This run uses the ASAP7 PDK with modified .lib files. The gates' delay, capacitance and power values were changed, so the results differ from those of the original ASAP7. The other PDK files (.lef, .gds, wire RC) are unchanged.

$ cat src/rtl/dmem_bridge.sv
// Stage-M data-memory responder: one request/response memory transaction per CPU access.
// Latency: store 2 stall cycles, load 3, misaligned 1; each ready/response wait cycle adds one.
// Backpressure: request held stable until mem_req_ready; pipeline stalled until the access completes.
module dmem_bridge #(
    parameter int ADDR_WIDTH = 32
) (
    input  logic                  clk,
    input  logic                  reset,
    input  logic [ADDR_WIDTH-1:0] cpu_addr,
    input  logic [31:0]           cpu_wdata,
    input  logic [3:0]            cpu_we,
    input  logic                  cpu_re,
    input  logic [1:0]            cpu_st_size,
    input  logic [2:0]            cpu_ld_size,
    output logic [31:0]           cpu_rdata,
    output logic                  cpu_stall,
    output logic                  cpu_misalign,
    output logic                  mem_req_valid,
    input  logic                  mem_req_ready,
    output logic                  mem_req_rw,
    output logic [ADDR_WIDTH-3:0] mem_req_addr,
    output logic [31:0]           mem_req_wdata,
    output logic [3:0]            mem_req_wmask,
    input  logic                  mem_resp_valid,
    input  logic [31:0]           mem_resp_data
);

    localparam logic [1:0] S_IDLE = 2'd0;
    localparam logic [1:0] S_REQ  = 2'd1;
    localparam logic [1:0] S_WAIT = 2'd2;
    localparam logic [1:0] S_DONE = 2'd3;

    localparam logic [1:0] ST_B = 2'b00;
    localparam logic [1:0] ST_H = 2'b01;

    localparam logic [2:0] LD_B  = 3'b000;
    localparam logic [2:0] LD_H  = 3'b001;
    localparam logic [2:0] LD_W  = 3'b010;
    localparam logic [2:0] LD_BU = 3'b100;
    localparam logic [2:0] LD_HU = 3'b101;

    logic [1:0] state;
    logic [1:0] off_q;
    logic [2:0] ld_size_q;

    logic       is_st;
    logic       op;
    logic [1:0] off;
    logic       mis_st;
    logic       mis_ld;
    logic       misaligned;
    logic [3:0] st_mask;
    logic [31:0] st_data;
    logic [7:0]  ld_byte;
    logic [15:0] ld_half;
    logic [31:0] ld_ext;

    // A store wins when both a store and a load are presented together.
    assign is_st = |cpu_we;
    assign op    = cpu_re | is_st;
    assign off   = cpu_addr[1:0];

    assign mis_st     = ((cpu_st_size == ST_H) && off[0]) || (cpu_st_size[1] && (off != 2'b00));
    assign mis_ld     = ((cpu_ld_size[1:0] == 2'b01) && off[0]) || ((cpu_ld_size == LD_W) && (off != 2'b00));
    assign misaligned = is_st ? mis_st : mis_ld;

    always_comb begin
        st_mask = 4'b1111;
        st_data = cpu_wdata;
        case (cpu_st_size)
            ST_B: begin
                st_mask = 4'b0001 << off;
                st_data = {4{cpu_wdata[7:0]}};
            end
            ST_H: begin
                st_mask = 4'b0011 << {off[1], 1'b0};
                st_data = {2{cpu_wdata[15:0]}};
            end
            default: begin
                st_mask = 4'b1111;
                st_data = cpu_wdata;
            end
        endcase
    end

    always_comb begin
        ld_byte = mem_resp_data[7:0];
        case (off_q)
            2'd0:    ld_byte = mem_resp_data[7:0];
            2'd1:    ld_byte = mem_resp_data[15:8];
            2'd2:    ld_byte = mem_resp_data[23:16];
            default: ld_byte = mem_resp_data[31:24];
        endcase
        ld_half = off_q[1] ? mem_resp_data[31:16] : mem_resp_data[15:0];
    end

    always_comb begin
        ld_ext = 32'd0;
        case (ld_size_q)
            LD_B:    ld_ext = {{24{ld_byte[7]}}, ld_byte};
            LD_H:    ld_ext = {{16{ld_half[15]}}, ld_half};
            LD_W:    ld_ext = mem_resp_data;
            LD_BU:   ld_ext = {24'd0, ld_byte};
            LD_HU:   ld_ext = {16'd0, ld_half};
            default: ld_ext = 32'd0;
        endcase
    end

    assign cpu_stall = ((state == S_IDLE) && op) || (state == S_REQ) || (state == S_WAIT);

    always_ff @(posedge clk or negedge reset) begin
        if (!reset) begin
            state         <= S_IDLE;
            off_q         <= 2'd0;
            ld_size_q     <= 3'd0;
            cpu_rdata     <= 32'd0;
            cpu_misalign  <= 1'b0;
            mem_req_valid <= 1'b0;
            mem_req_rw    <= 1'b0;
            mem_req_addr  <= '0;
            mem_req_wdata <= 32'd0;
            mem_req_wmask <= 4'd0;
        end else begin
            cpu_misalign <= 1'b0;
            case (state)
                S_IDLE: begin
                    if (op) begin
                        if (misaligned) begin
                            cpu_misalign <= 1'b1;
                            state        <= S_DONE;
                        end else begin
                            mem_req_addr  <= cpu_addr[ADDR_WIDTH-1:2];
                            off_q         <= off;
                            mem_req_rw    <= is_st;
                            ld_size_q     <= cpu_ld_size;
                            mem_req_wmask <= is_st ? st_mask : 4'd0;
                            mem_req_wdata <= st_data;
                            mem_req_valid <= 1'b1;
                            state         <= S_REQ;
                        end
                    end
                end
                S_REQ: begin
                    if (mem_req_ready) begin
                        mem_req_valid <= 1'b0;
                        state         <= mem_req_rw ? S_DONE : S_WAIT;
                    end
                end
                S_WAIT: begin
                    if (mem_resp_valid) begin
                        cpu_rdata <= ld_ext;
                        state     <= S_DONE;
                    end
                end
                default: begin
                    // One unstalled cycle; inputs are ignored so a held request is not re-issued here.
                    state <= S_IDLE;
                end
            endcase
        end
    end

endmodule

$ cat config.mk
export PLATFORM = asap7
export DESIGN_NAME = dmem_bridge
export DESIGN_NICKNAME = d
export VERILOG_FILES = /design/src/rtl/dmem_bridge.sv
export SDC_FILE = /design/constraint.sdc
export NUM_CORES = 1
export LEC_CHECK = 0
export BUFFER_PORTS_ARGS = -buffer_cell BUFx2_ASAP7_75t_R
export CELL_PAD_IN_SITES_DETAIL_PLACEMENT = 0
export CELL_PAD_IN_SITES_GLOBAL_PLACEMENT = 2
export CORE_MARGIN = 3
export CORE_UTILIZATION = 36
export CORNER = TC
export CTS_BUF_LIST = BUFx8_ASAP7_75t_R
export DETAILED_ROUTE_END_ITERATION = 10
export PLACE_DENSITY = 0.95
export SLEW_MARGIN = 20
export SYNTH_ARGS = -nofsm -noshare
export SYNTH_HDL_FRONTEND = slang
export SYNTH_SLANG_ARGS = --single-unit
export TC_NLDM_LIB_FILES = /design/modified/asap7sc7p5t_AO_RVT_TT_nldm_211120.lib /design/modified/asap7sc7p5t_INVBUF_RVT_TT_nldm_220122.lib /design/modified/asap7sc7p5t_OA_RVT_TT_nldm_211120.lib /design/modified/asap7sc7p5t_SIMPLE_RVT_TT_nldm_211120.lib /design/modified/asap7sc7p5t_SEQ_RVT_TT_nldm_220123.lib
$ cat constraint.sdc
# times in ps, capacitances in fF
create_clock -name clk -period 730 [get_ports clk]
set_input_delay 36.5 -clock clk [delete_from_list [all_inputs] [get_ports clk]]
set_output_delay 36.5 -clock clk [all_outputs]
set_load 0.5 [all_outputs]
$ cat asap7_excerpts/config.mk
# From asap7/config.mk (excerpt)
# The design's config.mk overrides what is set with ?=.
export DONT_USE_CELLS          = *x1p*_ASAP7* *xp*_ASAP7*
export DONT_USE_CELLS          += SDF* ICG*
export IO_PLACER_H             ?= M4
export IO_PLACER_V             ?= M5
export PLACE_DENSITY ?= 0.60
export MIN_ROUTING_LAYER       ?= M2
export MIN_CLK_ROUTING_LAYER   ?= M4
export MAX_ROUTING_LAYER       ?= M7
$ cat asap7_excerpts/tech.lef
# From asap7/lef/asap7_tech_1x_201209.lef (excerpt)
LAYER M2
  TYPE ROUTING ;
  DIRECTION HORIZONTAL ;
  WIDTH 0.018 ;
  PITCH 0.045 0.036 ;
END M2
LAYER M3
  TYPE ROUTING ;
  DIRECTION VERTICAL ;
  PITCH 0.036 ;
  WIDTH 0.018 ;
END M3
LAYER M4
  TYPE ROUTING ;
  DIRECTION HORIZONTAL ;
  PITCH 0.048 ;
  WIDTH 0.024 ;
END M4
LAYER M5
  TYPE ROUTING ;
  DIRECTION VERTICAL ;
  PITCH 0.048 ;
  WIDTH 0.024 ;
END M5
LAYER M6
  TYPE ROUTING ;
  DIRECTION HORIZONTAL ;
  PITCH 0.064 ;
  WIDTH 0.032 ;
END M6
LAYER M7
  TYPE ROUTING ;
  DIRECTION VERTICAL ;
  PITCH 0.064 ;
  WIDTH 0.032 ;
  TYPE ROUTING ;
  DIRECTION VERTICAL ;
END M7
# From asap7/lef/asap7sc7p5t_28_R_1x_220121a.lef (excerpt)
SITE asap7sc7p5t
  CLASS CORE ;
  SIZE 0.054 BY 0.270 ;
END asap7sc7p5t
$ cat asap7_excerpts/setRC.tcl
# From asap7/setRC.tcl (excerpt)
# Resistance in kohm and capacitance in fF, per um of wire. Final timing uses extracted values instead.
set_layer_rc -layer M2 -resistance 4.62311E-02 -capacitance 1.84542E-01
set_layer_rc -layer M3 -resistance 3.63251E-02 -capacitance 1.53955E-01
set_layer_rc -layer M4 -resistance 2.03083E-02 -capacitance 1.89434E-01
set_layer_rc -layer M5 -resistance 1.93005E-02 -capacitance 1.71593E-01
set_layer_rc -layer M6 -resistance 1.18619E-02 -capacitance 1.76146E-01
set_layer_rc -layer M7 -resistance 1.25311E-02 -capacitance 1.47030E-01
set_wire_rc -signal -resistance 3.23151E-02 -capacitance 1.73323E-01
set_wire_rc -clock -resistance 5.13971E-02 -capacitance 1.44549E-01
$ cat asap7_excerpts/modified/cells.lib
/* modified .lib (not the original values) */
/* An excerpt, not the whole library; the values are the modified ones that the flow read. It holds,
   for a selection of cell families, the type with the most instances after synthesis of run 1. Some
   cells of the worst setup path after layout of run 1 are included. Some of that path's arcs have
   their delay table, with only the index points near the path's slews and loads. Where several
   tables fit an arc's edges, the slowest sets its delay; tables that set no delay on this path are
   left out. Further tables are examples, with their first few index points only. Units and nominal
   conditions, the same in each file, are given once. Other cells, attributes and tables are
   omitted. */
/* /design/modified/asap7sc7p5t_AO_RVT_TT_nldm_211120.lib (modified) */
library (asap7sc7p5t_AO_RVT_TT_nldm_211120) {
  delay_model : table_lookup;
  capacitive_load_unit (1,ff);
  leakage_power_unit : "1pW";
  time_unit : "1ps";
  voltage_unit : "1V";
  nom_voltage : 0.7;
  lu_table_template (delay_template_7x7_x1) {
    variable_1 : input_net_transition;
    variable_2 : total_output_net_capacitance;
  }
  power_lut_template (power_template_7x7_x1) {
    variable_1 : input_transition_time;
    variable_2 : total_output_net_capacitance;
  }
  cell (AO21x1_ASAP7_75t_R) {
    area : 0.08748;
    leakage_power () {
      value : 161.373;
    }
    pin (Y) {
      direction : output;
      function : "(A1 * A2) + (B)";
      internal_power () {
        related_pin : "B";
        when : "(!A1 * !A2)";
        rise_power (power_template_7x7_x1) {
          index_1 ("5, 10");
          index_2 ("0.72, 1.44, 2.88");
          values ( \
            "0.0950077, 0.0988184, 0.101938", \
            "0.0910973, 0.0946928, 0.0979273" \
          );
        }
      }
    }
    pin (A1) {
      direction : input;
      capacitance : 0.583826;
    }
    pin (A2) {
      direction : input;
      capacitance : 0.598521;
    }
    pin (B) {
      direction : input;
      capacitance : 0.599274;
    }
  }
  cell (AO221x1_ASAP7_75t_R) {
    area : 0.1458;
    pin (Y) {
      direction : output;
      function : "(A1 * A2) + (B1 * B2) + (C)";
      timing () {
        related_pin : "B1";
        timing_sense : positive_unate;
        timing_type : combinational;
        when : "(A1 * !A2 * B2 * !C)";
        cell_rise (delay_template_7x7_x1) {
          index_1 ("5, 10, 20, 40");
          index_2 ("0.72, 1.44");
          values ( \
            "22.5884, 26.2656", \
            "23.9893, 27.6595", \
            "27.1128, 30.7689", \
            "32.6239, 36.351" \
          );
        }
      }
      timing () {
        related_pin : "B2";
        timing_sense : positive_unate;
        timing_type : combinational;
        when : "(A1 * !A2 * B1 * !C)";
        cell_rise (delay_template_7x7_x1) {
          index_1 ("20, 40");
          index_2 ("0.72, 1.44");
          values ( \
            "25.7205, 29.3763", \
            "29.5699, 33.3089" \
          );
        }
      }
    }
    pin (A1) {
      direction : input;
      capacitance : 0.495506;
    }
    pin (A2) {
      direction : input;
      capacitance : 0.459486;
    }
    pin (B1) {
      direction : input;
      capacitance : 0.543728;
    }
    pin (B2) {
      direction : input;
      capacitance : 0.509202;
    }
    pin (C) {
      direction : input;
      capacitance : 0.505741;
    }
  }
}
/* /design/modified/asap7sc7p5t_INVBUF_RVT_TT_nldm_220122.lib (modified) */
library (asap7sc7p5t_INVBUF_RVT_TT_nldm_211120) {
  lu_table_template (delay_template_7x7_x1) {
    variable_1 : input_net_transition;
    variable_2 : total_output_net_capacitance;
  }
  power_lut_template (power_template_7x7_x1) {
    variable_1 : input_transition_time;
    variable_2 : total_output_net_capacitance;
  }
  cell (BUFx2_ASAP7_75t_R) {
    area : 0.0729;
    leakage_power () {
      value : 126.876;
    }
    pin (Y) {
      direction : output;
      function : "A";
    }
    pin (A) {
      direction : input;
      capacitance : 0.427423;
    }
  }
  cell (BUFx3_ASAP7_75t_R) {
    area : 0.08748;
    pin (Y) {
      direction : output;
      function : "A";
      timing () {
        related_pin : "A";
        timing_sense : positive_unate;
        timing_type : combinational;
        cell_rise (delay_template_7x7_x1) {
          index_1 ("40, 80, 160");
          index_2 ("5.76, 11.52, 23.04");
          values ( \
            "33.6227, 41.8371, 57.8018", \
            "41.1404, 49.3612, 65.3557", \
            "51.3388, 59.5782, 75.5176" \
          );
        }
      }
    }
    pin (A) {
      direction : input;
      capacitance : 0.503672;
    }
  }
  cell (INVx1_ASAP7_75t_R) {
    area : 0.04374;
    leakage_power () {
      value : 74.6918;
    }
    pin (Y) {
      direction : output;
      function : "!A";
      timing () {
        related_pin : "A";
        timing_sense : negative_unate;
        timing_type : combinational;
        cell_rise (delay_template_7x7_x1) {
          index_1 ("80, 160, 320");
          index_2 ("5.76, 11.52, 23.04");
          values ( \
            "79.8498, 114.591, 180.854", \
            "109.913, 155.967, 226.39", \
            "151.192, 215.774, 308.784" \
          );
        }
      }
      internal_power () {
        related_pin : "A";
        rise_power (power_template_7x7_x1) {
          index_1 ("5, 10");
          index_2 ("0.72, 1.44");
          values ( \
            "0.0972608, 0.0998056", \
            "0.0929896, 0.0953904" \
          );
        }
      }
    }
    pin (A) {
      direction : input;
      capacitance : 0.508341;
    }
  }
}
/* /design/modified/asap7sc7p5t_OA_RVT_TT_nldm_211120.lib (modified) */
library (asap7sc7p5t_OA_RVT_TT_nldm_211120) {
  lu_table_template (delay_template_7x7_x1) {
    variable_1 : input_net_transition;
    variable_2 : total_output_net_capacitance;
  }
  cell (OA21x2_ASAP7_75t_R) {
    area : 0.10206;
    leakage_power () {
      value : 142.258;
    }
    pin (Y) {
      direction : output;
      function : "(A1 * B) + (A2 * B)";
      timing () {
        related_pin : "B";
        timing_sense : positive_unate;
        timing_type : combinational;
        when : "(A1 * !A2)";
        cell_rise (delay_template_7x7_x1) {
          index_1 ("10, 20, 40");
          index_2 ("1.44, 2.88, 5.76");
          values ( \
            "28.6795, 33.2745, 41.2657", \
            "31.5405, 36.1281, 44.1049", \
            "36.619, 41.2624, 49.309" \
          );
        }
      }
    }
    pin (A1) {
      direction : input;
      capacitance : 0.538043;
    }
    pin (A2) {
      direction : input;
      capacitance : 0.567344;
    }
    pin (B) {
      direction : input;
      capacitance : 0.555474;
    }
  }
}
/* /design/modified/asap7sc7p5t_SIMPLE_RVT_TT_nldm_211120.lib (modified) */
library (asap7sc7p5t_SIMPLE_RVT_TT_nldm_211120) {
  lu_table_template (delay_template_7x7_x1) {
    variable_1 : input_net_transition;
    variable_2 : total_output_net_capacitance;
  }
  cell (AND3x1_ASAP7_75t_R) {
    area : 0.08748;
    leakage_power () {
      value : 147.11;
    }
    pin (Y) {
      direction : output;
      function : "(A * B * C)";
      timing () {
        related_pin : "A";
        timing_sense : positive_unate;
        timing_type : combinational;
        cell_rise (delay_template_7x7_x1) {
          index_1 ("5, 10, 20");
          index_2 ("0.72, 1.44, 2.88");
          values ( \
            "19.0558, 22.3465, 27.9742", \
            "20.1831, 23.515, 29.078", \
            "22.6766, 25.9127, 31.5305" \
          );
        }
      }
    }
    pin (A) {
      direction : input;
      capacitance : 0.589755;
    }
    pin (B) {
      direction : input;
      capacitance : 0.553015;
    }
    pin (C) {
      direction : input;
      capacitance : 0.55229;
    }
  }
  cell (NAND2x1_ASAP7_75t_R) {
    area : 0.08748;
    leakage_power () {
      value : 103.096;
    }
    pin (Y) {
      direction : output;
      function : "(!A) + (!B)";
      timing () {
        related_pin : "A";
        timing_sense : negative_unate;
        timing_type : combinational;
        cell_rise (delay_template_7x7_x1) {
          index_1 ("5, 10, 20");
          index_2 ("0.72, 1.44");
          values ( \
            "8.40545, 10.8065", \
            "9.79493, 12.2747", \
            "12.7581, 15.1911" \
          );
        }
      }
    }
    pin (A) {
      direction : input;
      capacitance : 0.841656;
    }
    pin (B) {
      direction : input;
      capacitance : 0.841781;
    }
  }
  cell (NOR2x1_ASAP7_75t_R) {
    area : 0.08748;
    leakage_power () {
      value : 120.632;
    }
    pin (Y) {
      direction : output;
      function : "(!A * !B)";
      timing () {
        related_pin : "A";
        timing_sense : negative_unate;
        timing_type : combinational;
        cell_rise (delay_template_7x7_x1) {
          index_1 ("5, 10");
          index_2 ("0.72, 1.44");
          values ( \
            "7.59685, 9.89336", \
            "8.8276, 11.1422" \
          );
        }
      }
    }
    pin (A) {
      direction : input;
      capacitance : 0.741006;
    }
    pin (B) {
      direction : input;
      capacitance : 0.752713;
    }
  }
  cell (OR3x1_ASAP7_75t_R) {
    area : 0.08748;
    leakage_power () {
      value : 133.362;
    }
    pin (Y) {
      direction : output;
      function : "(A) + (B) + (C)";
      timing () {
        related_pin : "A";
        timing_sense : positive_unate;
        timing_type : combinational;
        cell_rise (delay_template_7x7_x1) {
          index_1 ("5, 10, 20");
          index_2 ("0.72, 1.44, 2.88");
          values ( \
            "17.4292, 21.4382, 29.0567", \
            "19.6243, 23.6257, 31.2563", \
            "23.3906, 27.4017, 35.0407" \
          );
        }
      }
    }
    pin (A) {
      direction : input;
      capacitance : 0.561934;
    }
    pin (B) {
      direction : input;
      capacitance : 0.525409;
    }
    pin (C) {
      direction : input;
      capacitance : 0.525681;
    }
  }
  cell (TIEHIx1_ASAP7_75t_R) {
    area : 0.04374;
    leakage_power () {
      value : 0.850528;
    }
    pin (H) {
      direction : output;
      function : "1";
    }
  }
}
/* /design/modified/asap7sc7p5t_SEQ_RVT_TT_nldm_220123.lib (modified) */
library (asap7sc7p5t_SEQ_RVT_TT_nldm_220123) {
  lu_table_template (delay_template_7x7) {
    variable_1 : input_net_transition;
    variable_2 : total_output_net_capacitance;
  }
  power_lut_template (passive_power_template_7x1) {
    variable_1 : input_transition_time;
  }
  cell (DFFASRHQNx1_ASAP7_75t_R) {
    area : 0.37908;
    leakage_power () {
      value : 196.217;
    }
    pin (QN) {
      direction : output;
      function : "IQN";
      timing () {
        related_pin : "CLK";
        timing_sense : non_unate;
        timing_type : rising_edge;
        cell_fall (delay_template_7x7) {
          index_1 ("10, 20");
          index_2 ("5.76, 11.52, 23.04, 46.08");
          values ( \
            "119.443, 150.791, 207.012, 315.88", \
            "124.32, 155.671, 211.893, 320.762" \
          );
        }
      }
    }
    pin (CLK) {
      direction : input;
      capacitance : 0.356432;
      internal_power () {
        when : "(!D * !RESETN * !SETN * !QN)";
        rise_power (passive_power_template_7x1) {
          index_1 ("5, 10");
          values ( \
            "0.221622, 0.21921" \
          );
        }
      }
    }
    pin (D) {
      direction : input;
      capacitance : 0.432493;
    }
    pin (RESETN) {
      direction : input;
      capacitance : 0.569638;
    }
    pin (SETN) {
      direction : input;
      capacitance : 0.831176;
    }
    ff (IQN,IQNN) {
      clear : "!SETN";
      clocked_on : "CLK";
      next_state : "!D";
      preset : "!RESETN";
    }
  }
}
(results with the modified .lib)
# Use of the excerpt's cells after synthesis of run 1
# synth_cell_usage
cell_type	count	total_area_um2
INVx1	131	5.730
DFFASRHQNx1	108	40.941
AO21x1	91	7.961
AND3x1	60	5.249
BUFx2	41	2.989
OA21x2	36	3.674
NAND2x1	33	2.887
OR3x1	11	0.962
AO221x1	10	1.458
NOR2x1	9	0.787
TIEHIx1	1	0.044
types not in the excerpt (17)	114	14.580
total	645	87.261

# Worst setup path after layout of run 1, arc by arc
# Extracted parasitics: loads include the wires, and delays are computed at the effective capacitance, not at the whole load.
# layout_path_start
kind	register to register
launch_clock_arrival_ps	53.9
# layout_path_arcs
cell_type	arc	edge_in_out	input_wire_delay_ps	in_slew_ps	fanout	load_fF	cell_delay_ps
DFFASRHQNx1	CLK to QN	rise to fall	0.0	17.7	18	13.12	161.0
INVx1	A to Y	fall to rise	2.0	156.5	8	5.86	109.3
BUFx3	A to Y	rise to rise	0.4	129.7	9	6.13	47.6
AO221x1	B2 to Y	rise to rise	1.2	26.7	1	0.62	26.5
OA21x2	B to Y	rise to rise	0.0	14.9	1	0.57	27.3
AO221x1	B1 to Y	rise to rise	0.0	13.0	1	0.79	25.3
OA21x2	B to Y	rise to rise	0.1	16.9	1	0.51	27.7
# layout_capture
arrival_time_ps	482.4
required_ps	760.7
slack_ps	278.3

(results with the modified .lib)
==> results.toml, run 1 <==
[run_status]
status = "finished, final reports clean"

[layout]
multi_input_area_sq_um = 36.7
finalInstanceArea_sq_um = 112
layoutNonFillerInstCount = 1084
area_growth_pct = 28.5
nFillCells = 1328
finalNetCount = 1077
ff_latch_area_sq_um = 40.9
antenna-diode-count = 0
drive_above_1_share = 0.369

[route]
drt-total-wl_um = 2750
postRouteAntennaNets = 0
wl_per_cell_um = 2.54
vias = 7214
drc = 0
initialDrtViolationCount = 199
drtPass1Iterations = 4
via_per_inst = 6.65

[setup_path]
arrival_ps = 482
crit_type = "flop to flop"
timing.critical_path.from_type = "flop"
cpPeakStageDelay_ps = 161
path_max_fanout = 18
critPathRequiredTime_ps = 761
crit_slowest_cell = "DFFASRHQNx1"
crit_path_cell_trace = "INVx1, BUFx3, AO221x1, OA21x2, AO221x1, OA21x2"
cp-end-kind = "flop"

[global_route]
m3_usage = 0.120
grt_util_m2 = 0.135
m4_usage = 0.0574
grtUsageTotal = 0.0688
grt_pass1_wl_um = 3910
top_usage_layer = "M2"
grt_max_degree = 70
grt_pass1_vias = 6475
grt.overflow.total = 0

[sta]
maxSlewHeadroom = 0.246
setup_tns_ps = 0
slew_violations = 0
worstMarginPinSlew_ps = 241
post-route-min-period_ps = 452
finClkSkew_ps = 3.04
grt_setup_unrepaired = "false"
setup_viol = 0
min_period_over_period = 0.619
clock.fmax_ghz = 2.21
final_hold_viol_count = 0

[clocking]
cts_buffers = 9
path_clk_slew_ps = 19
cts.path.max_buffers = 2
cts.sinks = 108
cts-root-buf = "BUFx8"
clk_latency_ps = 55
cts_tree = "built"
h-tree-depth = 3
cts-resized-gates = 0

[die]
initial_utilization = 0.372
io_pins = 212
die_w_um = 21.6
core.rowCount = 56
core_sq_um = 234
die_y_um = 21.6
die-area_sq_um = 465

[hold_path]
hp-class = "input pin to flop"

[pwr]
leakage_uw = 0.0737
peakVddDrop_mv = 2.10
p_per_area_mw_per_mm2 = 7130

[yosys]
synth_top_area_frac = 0.469
yosysWarnings = 1
synthTopCellsByCount = "131 x INVx1, 108 x DFFASRHQNx1, 91 x AO21x1"
synth_most_common_cell = "INVx1"
synth-async-reset-ratio = 1.00
ys_seq_elements = 108
synth_ff_type = "DFFASRHQNx1"
synthCells = 645
syn_area_sq_um = 87.3
synth_area_leaders = "DFFASRHQNx1 47%, AO21x1 9.1%, INVx1 6.6%"
syn_area_per_cell_sq_um = 0.135
yosys.area.top_type = "DFFASRHQNx1"
yosysSeqAreaShare = 0.469
synth_cell_types = 28

[placed_design]
io_buffers = 211
place_congestion = 0.553
dpl.cell_count = 1033
placed_cell_area_sq_um = 107
hpwl_um = 2100

[flow_run]
maxCapViolations = 0
==> final timing paths <==
check | slack [ps] | end | cells past startpoint | startpoint
max | 278 | cpu_rdata[1] | 6 | off_q[1]
min | 2 | cpu_rdata[28] | 3 | mem_resp_data[28]
max reg2reg | 278 | cpu_rdata[1] | 6 | off_q[1]
min reg2reg | 78 | mem_req_wdata[25] | 1 | mem_req_wdata[25]
max in group asynchronous | 597 | mem_req_wmask[2] | 4 | reset
min in group asynchronous | 6 | mem_req_addr[0] | 3 | reset
==> cell usage in the layout, fill, tap and decap left out, drive strengths merged <==
cell,n
AND2,29
AND3,60
AO21,93
AO221,10
AO32,14
AOI21,14
AOI211,5
AOI221,16
BUF,260
DFFASRHQN,108
INV,137
NAND2,34
NOR2,9
NOR3,1
OA21,36
OA211,12
OA22,9
OAI21,1
OR2,3
OR3,11
OR4,2
TIEHI,108
==> critical path, delay by kind of cell, from the launching register on <==
kind            cells  cell delay (ps)
compound gates      4              107
buf+inv             2              157
flops               1              161
==> state kept, by name (all words and copies together), names as in the netlist <==
signal and cells:
mem_req_valid 1, state 2, mem_req_wdata 32, off_q 2, mem_req_wmask 4, cpu_misalign 1, ld_size_q 3, mem_req_rw 1
mem_req_addr 30, cpu_rdata 32
==> routing by layer <==
layer  up-vias  wire length [um]
M1        2688                 -
M2        3923               926
M4         120               485
M7           -                 0
M6           0                 0
M3         483              1160
M5           0               184
==> cell families (layout without fill, tap and decap cells) <==
group,after synthesis,after routing,share of synthesized area
AO/OA/AOI/OAI,210,210,0.270
buffers and inverters,177,397,0.109
AND/OR/NAND/NOR,149,149,0.151
flip-flops,108,108,0.469
other,1,108,0.000501
==> layout make-up <==
| type | instances | area share |
|---|---|---|
| clock inverter | 6 | 0.00481 |
| multi-input combinational | 359 | 0.328 |
| timing repair buffer | 250 | 0.164 |
| sequential | 108 | 0.365 |
| tie | 108 | 0.0421 |
| inverter | 131 | 0.0511 |
| clock buffer | 10 | 0.0156 |
| tap | 112 | 0.0291 |
==> power by group <==
group	total (uW)	switching, uW	leakage, uW	internal (uW)
sequential	297	45.8	0.0131	251
clock	99.2	52.5	0.00315	46.7
combinational	403	204	0.0575	199
total	799	302	0.0737	497
==> what timing repair did <==
item / CTS / global route
hold buffers: 21 / 12
setup buffers: 0 / 0
hold endpoints to repair: 64 / 12
==> through the flow <==
step	util	setup slack [ps]	hold slack (ps)	power, uW
floorplan	-	381	5.81	569
global placement	0.457	240	41.0	704
detailed placement	0.457	228	41.5	707
CTS	0.474	225	0.00616	808
global route	0.479	265	0.140	844
finish	0.479	278	1.79	799
Power figures use the tool's default switching activity.
==> run 2, diff against run 1 <==
--- a/config.mk
+++ b/config.mk
@@ -9,11 +9,11 @@
 export CELL_PAD_IN_SITES_DETAIL_PLACEMENT = 0
 export CELL_PAD_IN_SITES_GLOBAL_PLACEMENT = 2
 export CORE_MARGIN = 3
-export CORE_UTILIZATION = 36
+export CORE_UTILIZATION = 31
 export CORNER = TC
 export CTS_BUF_LIST = BUFx8_ASAP7_75t_R
 export DETAILED_ROUTE_END_ITERATION = 10
-export PLACE_DENSITY = 0.95
+export PLACE_DENSITY = 0.9
 export SLEW_MARGIN = 20
 export SYNTH_ARGS = -nofsm -noshare
 export SYNTH_HDL_FRONTEND = slang
==> constraint.sdc (replaced) <==
# times in ps, capacitances in fF
create_clock -name clk -period 360 [get_ports clk]
set_input_delay 18 -clock clk [delete_from_list [all_inputs] [get_ports clk]]
set_output_delay 18 -clock clk [all_outputs]
set_load 0.5 [all_outputs]
(results with the modified .lib)
==> results.toml, run 2 (synthesis gave the netlist of run 1 again) <==
[clocking]
path_clk_slew_ps = 19
cts.path.max_buffers = 2
cts-resized-gates = 0
cts_buffers = 9
cts-root-buf = "BUFx8"
h-tree-depth = 3
cts.sinks = 108
cts_tree = "built"
clk_latency_ps = 56
postCtsSetupBuffers = 0

[setup_path]
critPathBufInv = 2
reg2reg_from = "off_q[0]"
crit_path_cell_trace = "INVx1, AOI21x1, AOI211x1, AOI211x1, BUFx3, AOI221x1"
critPathRequiredTime_ps = 386
timing.critical_path.from_type = "flop"
cp_top_family = "buffers and inverters"
cp-end-kind = "flop"
crit_slowest_cell = "DFFASRHQNx1"
timing.rr.end = "cpu_rdata[22]"
crit_top_cell = "AOI211x1"
path_max_fanout = 16
rr_worst_depth = 6
rrSetupSlack_ps = 38
crit_type = "flop to flop"
cpPeakStageDelay_ps = 87
arrival_ps = 348

[pwr]
peakVddDrop_mv = 2.75
p_per_area_mw_per_mm2 = 13900
leakage_uw = 0.0815
finalPower_uw = 1660

[layout]
area_growth_pct = 37.6
reg_top3 = "cpu_rdata (32), mem_req_wdata (32), mem_req_addr (30)"
antenna-diode-count = 0
finalNetCount = 1174
nFillCells = 1455
drive_above_1_share = 0.427
final_common_cell = "BUFx2"
mostFrequentLayoutCells = "321 x BUFx2, 131 x INVx1, 108 x DFFASRHQNx1, 108 x TIEHIx1, 91 x AO21x1"
layoutNonFillerInstCount = 1191

[sta]
min_period_over_period = 0.893
finClkSkew_ps = 3.54
clock.fmax_ghz = 3.11
hold_slack_ps = -0.0971
setup_viol = 0
setup_tns_ps = 0
maxSlewHeadroom = 0.181
post-route-min-period_ps = 322
worstMarginPinSlew_ps = 262
final_hold_viol_count = 1
grt_setup_unrepaired = "false"
slew_violations = 0

[route]
drt-total-wl_um = 2890
initialDrtViolationCount = 170
m3_length_um = 1240
wl_per_cell_um = 2.42
routed-wl-m4_um = 520
wl_m2_um = 988
via_per_inst = 6.40
drtPass1Iterations = 4
postRouteAntennaNets = 0
drc = 0
vias = 7625

[global_route]
grt_pass1_vias = 7010
grtUsageTotal = 0.0659
grt_pass1_wl_um = 4220
grt.overflow.total = 0
grt_max_degree = 86

[die]
initial_utilization = 0.316
core_sq_um = 276
die_w_um = 22.8
io_pins = 212
die-area_sq_um = 519
die_y_um = 22.8
core.rowCount = 61

[placed_design]
hpwl_um = 2250
io_buffers = 211
place_congestion = 0.553
dpl.cell_count = 1064

[hold_path]
hp-class = "input pin to async pin"

[flow_run]
maxCapViolations = 0

[run_status]
status = "complete, but fails checks"
violations = "hold timing"
## run 2: worst max-delay path by stage
stage	from	to	slack (ps)	cells after the start
after floorplan	off_q[0]	cpu_rdata[22]	11	7
after global placement	cpu_we[1]	state[1]	41	7
after detailed placement	cpu_we[1]	state[1]	40	7
after CTS	state[0]	cpu_stall	42	4
after global routing	off_q[0]	cpu_rdata[30]	28	6
final	off_q[0]	cpu_rdata[22]	38	6
## run 2: layout make-up
cell class	count	area, sq um	share of cell area
sequential	108	40.9	0.341
multi-input combinational	359	36.7	0.306
timing repair buffer	347	26.1	0.217
inverter	131	5.73	0.0477
tie	108	4.72	0.0393
tap	122	3.56	0.0296
clock buffer	10	1.75	0.0146
clock inverter	6	0.525	0.00437
## run 2: metal layers
metal	track usage	part of all wire
M2	0.134	0.34
M3	0.119	0.43
M5	0.0198	0.048
M7	0	0
M6	0	0
M4	0.0535	0.18
## run 2: repair_timing
action                                 4_1_cts  5_1_grt
hold buffers                               108        3
endpoints found under the hold margin       94       17
setup endpoints to repair                    0        0
## run 2: worst register-to-register path, stage by stage, from the launching register on
cell         delay [ps]
DFFASRHQNx1          87
INVx1                66
AOI21x1              25
AOI211x1             28
AOI211x1             17
BUFx3                40
AOI221x1             29
## run 2: per-stage QoR
stage,setup WS (ps),instance area (sq um),hold WS (ps),utilization
floorplan,10.9,91.9,-12.7,-
global placement,41.5,110,13.2,0.398
detailed placement,39.9,110,12.3,0.398
CTS,42.4,120,0.138,0.435
global route,28.5,120,0.126,0.435
finish,38.4,120,-0.0971,0.435
## run 2: where the power goes
group	leakage, uW	internal [uW]	switching (uW)	total, uW
logic	0.0653	430	448	879
registers	0.0131	510	72.6	583
clock network	0.00312	94.4	108	202
==> run 3, diff against run 2 <==
==> constraint.sdc (replaced) <==
# times in ps, capacitances in fF
create_clock -name clk -period 360 [get_ports clk]
set_input_delay 36 -clock clk [delete_from_list [all_inputs] [get_ports clk]]
set_output_delay 36 -clock clk [all_outputs]
set_load 0.5 [all_outputs]
(results with the modified .lib)
==> results.toml, run 3 (synthesis gave the netlist of run 1 again) <==
[setup_path]
timing.critical_path.from_type = "flop"
arrival_ps = 356
path_max_fanout = 12
cpPeakStageDelay_ps = 111
rr_worst_depth = 6
cp-end-kind = "flop"
critPathRequiredTime_ps = 386
crit_path_cell_trace = "INVx1, AOI21x1, AOI211x1, AOI211x1, BUFx6f, AOI221x1"
critPathBufInv = 2
crit_slowest_cell = "DFFASRHQNx1"
crit_type = "flop to flop"
crit_cells = 6
cp_top_family = "flip-flops"
crit_top_cell = "AOI211x1"

[clocking]
path_clk_slew_ps = 19
cts_buffers = 9
clk_latency_ps = 55
cts-root-buf = "BUFx8"
cts_tree = "built"
cts.path.max_buffers = 2
h-tree-depth = 3
cts.sinks = 108

[route]
drc = 0
initialDrtViolationCount = 167
postRouteAntennaNets = 0
via_per_inst = 6.55
wl_per_cell_um = 2.52
drtPass1Iterations = 4
vias = 7365
drt-total-wl_um = 2830

[die]
core.rowCount = 61
core_sq_um = 276
io_pins = 212
die_y_um = 22.8
die_w_um = 22.8
initial_utilization = 0.316
die-area_sq_um = 519

[sta]
worstMarginPinSlew_ps = 169
setup_viol = 0
min_period_over_period = 0.918
setup_tns_ps = 0
slew_violations = 0
final_hold_viol_count = 0
setup_slack_ps = 29.7
post-route-min-period_ps = 330
grt_setup_unrepaired = "false"
finClkSkew_ps = 3.00
clock.fmax_ghz = 3.03
maxSlewHeadroom = 0.472

[layout]
finalNetCount = 1108
antenna-diode-count = 0
final_common_cell = "BUFx2"
area_growth_pct = 32.3
reg_top3 = "cpu_rdata (32), mem_req_wdata (32), mem_req_addr (30)"
drive_above_1_share = 0.389
mostFrequentLayoutCells = "252 x BUFx2, 131 x INVx1, 108 x DFFASRHQNx1, 108 x TIEHIx1, 91 x AO21x1"

[global_route]
grt_pass1_wl_um = 4080
grtUsageTotal = 0.0642
grt_pass1_vias = 6729
grt_max_degree = 64
grt.overflow.total = 0

[placed_design]
place_ws_ps = 34.0
io_buffers = 211
place_congestion = 0.545
hpwl_um = 2250

[pwr]
peakVddDrop_mv = 2.69
p_int_uw = 1040
combinationalPowerShare = 0.525
p_seq_frac = 0.348
p_per_area_mw_per_mm2 = 14400
power.switching_uw = 629
leakage_uw = 0.0778
p_clk_frac = 0.126
netSwitchingFraction = 0.377

[flow_run]
maxCapViolations = 0

[hold_path]
hp-class = "input pin to async pin"

[run_status]
status = "finished, final reports clean"
-- run 3: cell count changes in the layout (fill, tap and decap cells not counted), sizes merged --
cell  previous run  this run
BUF            357       292
INV            137       136
-- run 3: through the flow --
stage / utilization / power [uW] / hold slack [ps] / instances / area (sq um)
finish: 0.419 / 1670 / 0.244 / 1125 / 115
global placement: 0.399 / 1470 / 52.9 / 1067 / 110
global route: 0.419 / 1760 / 0.271 / 1125 / 115
floorplan: - / 1150 / 5.31 / 752 / 91.9
detailed placement: 0.399 / 1470 / 52.3 / 1067 / 110
CTS: 0.418 / 1690 / 0.0833 / 1120 / 115
-- run 3: power groups by stage --
stage	clock network, uW	logic (uW)	registers (uW)
final	211	876	581
after detailed placement	0	886	588
after floorplan	0	580	575
after global routing	225	943	590
after CTS	215	894	581
after global placement	0	881	587
-- run 3: per-layer routing --
metal	vias to the layer above	global-route usage	wire (um)
M1	2750	-	-
M2	4047	0.130	977
M3	471	0.116	1210
M4	97	0.0520	511
M5	0	0.0190	130
M6	0	0	0
M7	-	0	0
-- run 3: path summary, 6_finish.rpt --
| kind | from | to | slack [ps] |
|---|---|---|---|
| min in group clk | mem_resp_data[24] | cpu_rdata[24] | 3 |
| min | reset | cpu_rdata[19] | 0.2 |
| min reg2reg | mem_req_wdata[24] | mem_req_wdata[24] | 79 |
| max in group asynchronous | reset | mem_req_wmask[3] | 231 |
| max reg2reg | off_q[0] | cpu_rdata[17] | 30 |
| max | off_q[0] | cpu_rdata[17] | 30 |
-- run 3: repair_timing --
action	CTS	global route
setup endpoints to repair	0	0
setup buffers	0	0
hold endpoints to repair	97	5
gates resized for setup	0	0
hold buffers	37	5
-- run 3: layout make-up --
| class | instances | area, sq um |
|---|---|---|
| fillers | 1481 | 160 |
| flip-flops and latches | 108 | 40.9 |
| multi-input cells | 359 | 36.7 |
| repair buffers | 281 | 21.4 |
| inverters | 131 | 5.73 |
| tie cells | 108 | 4.72 |
| well taps | 122 | 3.56 |
| clock buffers | 11 | 1.92 |
| clock inverters | 5 | 0.481 |
